File: src/rtl/fetch_unit.sv
// rtl/fetch_unit.sv - instruction-fetch stage: PC, IF/ID register, redirect/flush, fetch faults
//
// Ports:
//   clk, rst           clock and synchronous active-high reset
//   stall              hold PC and IF/ID register
//   redirect_valid     taken branch/jump this cycle; redirect_target is its byte address
//   imem_addr          word address into instr_mem (combinational from pc)
//   imem_instr         instruction returned by instr_mem in the same cycle
//   if_valid, if_pc, if_pc_plus4, if_instr   IF/ID register
//   fault, fault_pc    sticky fetch fault and the offending byte address
//   fetch_count        instructions delivered, wraps modulo 2^32
module fetch_unit #(
  parameter int              ADDR_WIDTH = 9,
  parameter int              XLEN       = 32,
  parameter logic [XLEN-1:0] RESET_PC   = '0
) (
  input  logic                  clk,
  input  logic                  rst,
  input  logic                  stall,
  input  logic                  redirect_valid,
  input  logic [XLEN-1:0]       redirect_target,
  output logic [ADDR_WIDTH-1:0] imem_addr,
  input  logic [XLEN-1:0]       imem_instr,
  output logic                  if_valid,
  output logic [XLEN-1:0]       if_pc,
  output logic [XLEN-1:0]       if_pc_plus4,
  output logic [XLEN-1:0]       if_instr,
  output logic                  fault,
  output logic [XLEN-1:0]       fault_pc,
  output logic [31:0]           fetch_count
);

  typedef enum logic [1:0] {
    BOOT  = 2'd0,
    RUN   = 2'd1,
    FAULT = 2'd2
  } state_t;

  state_t          state;
  logic [XLEN-1:0] pc;

  // One extra bit so that pc+4 wrapping past 2^XLEN is seen as illegal.
  logic [XLEN:0]   pc_inc;
  logic            pc_inc_legal;
  logic            target_legal;
  logic            reset_pc_legal;

  function automatic logic is_legal(input logic [XLEN-1:0] a);
    return (a[1:0] == 2'b00) && (a[XLEN-1:ADDR_WIDTH+2] == '0);
  endfunction

  assign imem_addr      = pc[ADDR_WIDTH+1:2];
  assign pc_inc         = {1'b0, pc} + (XLEN+1)'(4);
  assign pc_inc_legal   = !pc_inc[XLEN] && is_legal(pc_inc[XLEN-1:0]);
  assign target_legal   = is_legal(redirect_target);
  assign reset_pc_legal = is_legal(RESET_PC);

  always_ff @(posedge clk) begin
    if (rst) begin
      state       <= BOOT;
      pc          <= RESET_PC;
      if_valid    <= 1'b0;
      if_pc       <= '0;
      if_pc_plus4 <= '0;
      if_instr    <= '0;
      fault       <= 1'b0;
      fault_pc    <= '0;
      fetch_count <= '0;
    end else begin
      case (state)
        BOOT: begin
          // Single settling edge: pc already holds RESET_PC, nothing captured yet.
          if (reset_pc_legal) begin
            state <= RUN;
          end else begin
            state    <= FAULT;
            fault    <= 1'b1;
            fault_pc <= RESET_PC;
          end
        end

        RUN: begin
          if (redirect_valid) begin
            // Whatever imem returns this cycle is wrong-path; drop it.
            if_valid <= 1'b0;
            if (target_legal) begin
              pc <= redirect_target;
            end else begin
              state    <= FAULT;
              fault    <= 1'b1;
              fault_pc <= redirect_target;
            end
          end else if (!stall) begin
            if_instr    <= imem_instr;
            if_pc       <= pc;
            if_pc_plus4 <= pc_inc[XLEN-1:0];
            if_valid    <= 1'b1;
            fetch_count <= fetch_count + 32'd1;
            // The last word is still delivered; pc stays on it rather than wrapping.
            if (pc_inc_legal) begin
              pc <= pc_inc[XLEN-1:0];
            end else begin
              state    <= FAULT;
              fault    <= 1'b1;
              fault_pc <= pc_inc[XLEN-1:0];
            end
          end
        end

        FAULT: begin
          if_valid <= 1'b0;
          fault    <= 1'b1;
        end

        default: begin
          state <= FAULT;
          fault <= 1'b1;
        end
      endcase
    end
  end

endmodule
File: config.mk
export PLATFORM = asap7
export DESIGN_NAME = fetch_unit
export DESIGN_NICKNAME = d
export VERILOG_FILES = /design/src/rtl/fetch_unit.sv
export SDC_FILE = /design/constraint.sdc
export NUM_CORES = 1
export LEC_CHECK = 0
export BUFFER_PORTS_ARGS = -buffer_cell BUFx2_ASAP7_75t_R
export CORE_ASPECT_RATIO = 0.75
export CORE_MARGIN = 1
export CORE_UTILIZATION = 59
export CORNER = WC
export CTS_CLUSTER_DIAMETER = 40
export DETAILED_ROUTE_END_ITERATION = 12
export GPL_TIMING_DRIVEN = 1
export PLACE_DENSITY = 0.86
export RECOVER_POWER = 50
export SETUP_SLACK_MARGIN = 2.0
export SLEW_MARGIN = 40
export SYNTH_ARGS = -nofsm -noshare
export SYNTH_HDL_FRONTEND = slang
export SYNTH_SLANG_ARGS = --single-unit
export TNS_END_PERCENT = 50
File: constraint.sdc
# times in ps, capacitances in fF
create_clock -name clk -period 1470 [get_ports clk]
set_input_delay 220.5 -clock clk [delete_from_list [all_inputs] [get_ports clk]]
set_output_delay 220.5 -clock clk [all_outputs]
set_load 5 [all_outputs]
==> After elaboration in Yosys (flattened, before gate mapping) <==
Cells that the tools add are included.
{ "classes": {"reduce_logical": 17, "n_eq_ne": 9, "n_mux": 21, "n_bitwise": 4, "add_sub_neg": 2} }
{ "op_table": {"columns": ["operator", "n"], "rows": [
  ["$mux 32", 8],
  ["$logic_not 21->1", 2],
  ["$add 32x3->33 const B", 1],
  ["$add 32x1->32 const B", 1],
  ["$reduce_and 4->1", 4],
  ["$ne 3x3->1 const B", 3],
  ["$mux 2", 4],
  ["$logic_not 2->1", 3],
  ["$mux 1", 6],
  ["$pmux 2 s3", 1],
  ["$ne 2x1->1 const B", 2],
  ["$ne 2x2->1 const B", 2],
  ["$not 1->1", 4],
  ["$pmux 1 s2", 2],
  ["$reduce_bool 2->1", 2],
  ["$logic_and 1x1->1", 3],
  ["$reduce_and 3->1", 1],
  ["$eq 2x1->1 const B", 1],
  ["$eq 2x2->1 const B", 1],
  ["$reduce_and 2->1", 1],
  ["$logic_not 1->1", 1]
]} }
{ "word_totals": {"register_bits": 196, "output_inout_bits": 171, "wordCells": 62, "input_bits": 68} }

==> Depth between registers and ports, before layout <==
{ "logic_depth": {"word_depth": 8, "ltp_mapped": 12, "depth_no_buf": 8} }

==> Worst setup path before layout <==
Ideal clock, no wire load.
{ "synth_path": {"kind": "input to register", "from": "input redirect_valid", "to": "register fetch_count[31]", "path_slack_ps": 687.2, "t_required_ps": 1441.8, "t_arrival_ps": 754.6, "setup_time_ps": 28.2, "n_path_buf": 1, "stages": 9, "cell_sequence": "OR2x2 -> OR5x1 -> OR5x1 -> BUFx2 -> OR5x1 -> OR4x1 -> OR4x1 -> XNOR2x2 -> AND2x2"} }
{ "synth_via": {"elab_chain_len": 2} }
{ "synth_rtl": {"columns": ["item", "line_no", "rtl"], "rows": [
  ["start: declaration", "20", "input logic redirect_valid,"],
  ["$not 1->1 (no source line)", null, null],
  ["$reduce_and 3->1 (no source line)", null, null],
  ["end signal: assignment", "98", "fetch_count <= fetch_count + 32'd1;"],
  ["end: declaration", "30", "output logic [31:0] fetch_count"]
]} }
No other way between the ends.
A chain may end at the register's enable or synchronous reset.

==> Final worst setup path <==
{ "layout_path": {"from": "register pc[2]", "to": "register fault_pc[14]"} }
{ "layout_via": {"elab_chain_len": 6, "word_cells_on_any_way": 10, "classes_between": "1 x add/sub; 1 x eq/ne; 3 x mux; 5 x reduce/logical"} }
{ "layout_rtl": {"columns": ["item", "line_no", "rtl"], "rows": [
  ["start: declaration", "40", "logic [XLEN-1:0] pc;"],
  ["start signal: assignment", "87", "pc <= redirect_target;"],
  ["start signal: assignment", "101", "pc <= pc_inc[XLEN-1:0];"],
  ["$add 32x3->33 (*)", "53", "assign pc_inc = {1'b0, pc} + (XLEN+1)'(4);"],
  ["$logic_not 21->1", "49", "return (a[1:0] == 2'b00) && (a[XLEN-1:ADDR_WIDTH+2] == '0);"],
  ["$logic_and 1x1->1", "49", null],
  ["$logic_and 1x1->1", "54", "assign pc_inc_legal = !pc_inc[XLEN] && is_legal(pc_inc[XLEN-1:0]);"],
  ["$ne 2x2->1 (no source line)", null, null],
  ["$reduce_and 4->1 (no source line)", null, null],
  ["end signal: assignment", "91", "fault_pc <= redirect_target;"],
  ["end signal: assignment", "105", "fault_pc <= pc_inc[XLEN-1:0];"],
  ["end: declaration", "29", "output logic [XLEN-1:0] fault_pc,"]
]} }
Mark *: on every way between the ends. The rest lies on a longest branch, timed or not. The select of a mux whose other input is x is not followed.

==> impl_results.md <==
- Largest family of logic cells by synthesized area: simple AND/OR/NAND/NOR gates
- Leakage: 2190 nW
- Setup bufs post-CTS: 0
- Syn. warnings: 1
- Total Routing Usage GR: 11.2%
- Area share of fa/ha/maj cells after synthesis: 0%
- Area grow syn2layout: 10.2%
- Vias in the first global route: 9,335
- Syn Std Cell Area: 143 µm²
- ANT cells: 0
- CP Data Arrival Time: 1007 ps
- Setup Viol. Count Final: 0
- Post-route setup TNS: 0 ps
- Crit-path slowest cell: DFFHQNx1
- Worst-path clk slew: 25 ps
- Share of layout cells above drive strength 1: 43.6%
- Max-cap check violation count: 0
- RSZ-0062 raised after global routing: false
- XOR/XNOR share of the synthesized area: 3.48%
- Via count: 10,100
- Hold WC Path Type: flop to flop
- Remaining global-route overflow: 0
- Compound-Gate Fraction of Synth Area: 18.3%
- Seq cells post-synth: 194
- Routed len/inst: 2.13 µm
- DRT Pass-1 Iters: 4
- Setup CP Type: flop to flop
- Max-slew headroom: 22.6%
- Worst Path Buf+Inv: 5
- Nets: 1,335
- Placer's final routability congestion estimate: 0.572
- Vias per cell: 7.35
- Drt first-iter violations: 210
- Die height: 15.5 µm
- Final ANT Viol Nets: 0
- Cts hold-fix bufs: 0
- Sequential area share after synthesis: 39.6%
- Initial core utilization: 60.2%
- Hold Path Cell Cnt: 1
- CP Launch Type: flop
- VDD IR max: 0.978 mV
- Core area: 237 µm²
- Worst r2r path cells: 13
- Final hold vios: 0
- CTS tree: built
- Netlist cell types: 32
- Leading cell types in the layout, fill and taps excluded: BUFx2, INVx1, DFFHQNx1
- Pwr dens: 1810 nW/µm²
- Fmax: 1130 MHz
- CP dominant cell by count: BUFx6f
- CTS Sinks: 194
- Stages on the worst setup path: 13
- CP endpoint kind: flop
- Slew Viols, Final: 0
- Clock Latency Late Sink: 129 ps
- Tightest Pin Transition: 248 ps
- Required time worst endpoint: 1588 ps
- I/O Pins: 239
- Minimum clock period: 889 ps
- Synth Net Count: 1,256
- CP delay by family, top: simple AND/OR/NAND/NOR gates
- Most common cell after layout, fill and taps aside: BUFx2
- Num CTS Buffers: 17
- Final WL: 2940 µm
- Hpwl dp: 2160 µm
- PortBufs: 238
- Crit path cell chain: OR4x1, OR3x1, OR3x1, XNOR2x2, AND5x1, AND5x2, BUFx6f, BUFx6f, NOR3x1, BUFx2, BUFx6f, BUFx6f, OA211x2
- Post-cts sizing count: 0
- Cells after synthesis: 1,188
- First-pass GRT wire length: 4560 µm
- Peak fanout along the critical path: 16
- Simple-gate share of the synthesized area: 21.9%
- Die area: 309 µm²
- Syn Area/Cell: 0.120 µm²
- FILL cells: 1,224
- Final period utilization: 60.5%
- Largest net degree at the start of global routing: 115
- CP max stage delay: 117 ps
- Status: finished, final reports clean
- H-tree Lvls: 4
- Clk Tree Root Cell: BUFx4
- Setup Skew: 9.26 ps
- Clock Tree Buf Depth: 2
- Row Count: 49
- Total Power: 0.285 mW
- Die width: 20.0 µm
- DRC Markers: 0
==> cells in the mapped netlist <==
library cell  count  area (µm²)
AND5x2            1       0.292
OA31x2            4       0.875
NOR2x1           19        1.66
OA211x2         131        15.3
AO21x1           33        2.89
OAI21x1          23        2.68
AND4x1            2       0.204
OA221x2           2       0.467
OR2x2            54        4.72
OA21x2            9       0.919
AOI211x1          9        1.57
AO32x1            2       0.233
INVx1           199        8.70
AO31x2            1       0.233
OR4x1            50        5.10
AOI22x1           1       0.146
OAI22x1           1       0.146
AOI21x1           4       0.467
XOR2x2            1       0.160
AND5x1            3       0.350
BUFx6f            1       0.146
XNOR2x2          30        4.81
BUFx3            12        1.05
BUFx2           193        14.1
OR5x1            15        1.75
OR3x1            33        2.89
AND2x2           26        2.27
AND3x1           48        4.20
NOR3x1            4       0.642
NAND2x1          82        7.17
DFFHQNx1        194        56.6
AOI221x1          1       0.204
==> registers in the layout, indices dropped and copies added, names as in the netlist <==
signal       cells
fault            1
pc              32
state            2
if_valid         1
fetch_count     32
if_pc           32
if_pc_plus4     30
fault_pc        32
if_instr        32
==> layout make-up <==
| cell class | instances | area [µm²] | area share (%) |
|---|---|---|---|
| well taps | 98 | 2.86 | 1.82 |
| clock buffers | 26 | 5.47 | 3.47 |
| flip-flops and latches | 194 | 56.6 | 35.9 |
| clock inverters | 6 | 0.598 | 0.380 |
| repair buffers | 266 | 20.8 | 13.2 |
| inverters | 199 | 8.75 | 5.56 |
| multi-input cells | 589 | 62.3 | 39.6 |
==> path summary, 6_finish.rpt <==
kind,startpoint,slack [ps],to
max,pc[2]$_SDFFE_PP0P_,581,fault_pc[14]$_SDFFE_PP0P_
min,fault$_SDFFE_PP0P_,78,fault$_SDFFE_PP0P_
max reg2reg,pc[2]$_SDFFE_PP0P_,581,fault_pc[14]$_SDFFE_PP0P_
min reg2reg,fault$_SDFFE_PP0P_,78,fault$_SDFFE_PP0P_
==> worst reg2reg max path, stage by stage, from the launching register on <==
cell and delay, ps:
DFFHQNx1 117, OR4x1 93, OR3x1 106, OR3x1 83
XNOR2x2 58, AND5x1 61, AND5x2 62, BUFx6f 35
BUFx6f 42, NOR3x1 26, BUFx2 62, BUFx6f 45
BUFx6f 38, OA211x2 53
==> per-stage QoR <==
stage | instances | instance area (µm²) | worst slack, ps | hold WS (ps) | utilization, %
final | 1378 | 157 | 581 | 78.1 | 66.4
after global routing | 1378 | 157 | 565 | 82.9 | 66.4
after CTS | 1365 | 156 | 609 | 79.6 | 65.9
after detailed placement | 1333 | 150 | 599 | 79.6 | 63.3
after global placement | 1327 | 149 | 578 | 80.1 | 62.7
after floorplan | 1188 | 143 | 687 | 76.4 | -
==> cell families after synthesis <==
group,Yosys count
flops,194
buf+inv,405
xor+xnor,31
compound gates,221
simple gates,337
==> power breakdown <==
part           internal [mW]  total (mW)  switching [mW]
sequential             0.131       0.134         0.00250
clock                 0.0629       0.108          0.0453
combinational         0.0174      0.0431          0.0242
==> metal layers <==
layer  track usage, %  up-vias  wire length [µm]
M1                  -     3952                 -
M2               26.0     5285              1110
M3               21.0      737              1350
M4               4.96      148               362
M5               3.09        0               115
M6                  0        0                 0
M7                  0        -                 0
Power figures use the tool's default switching activity.
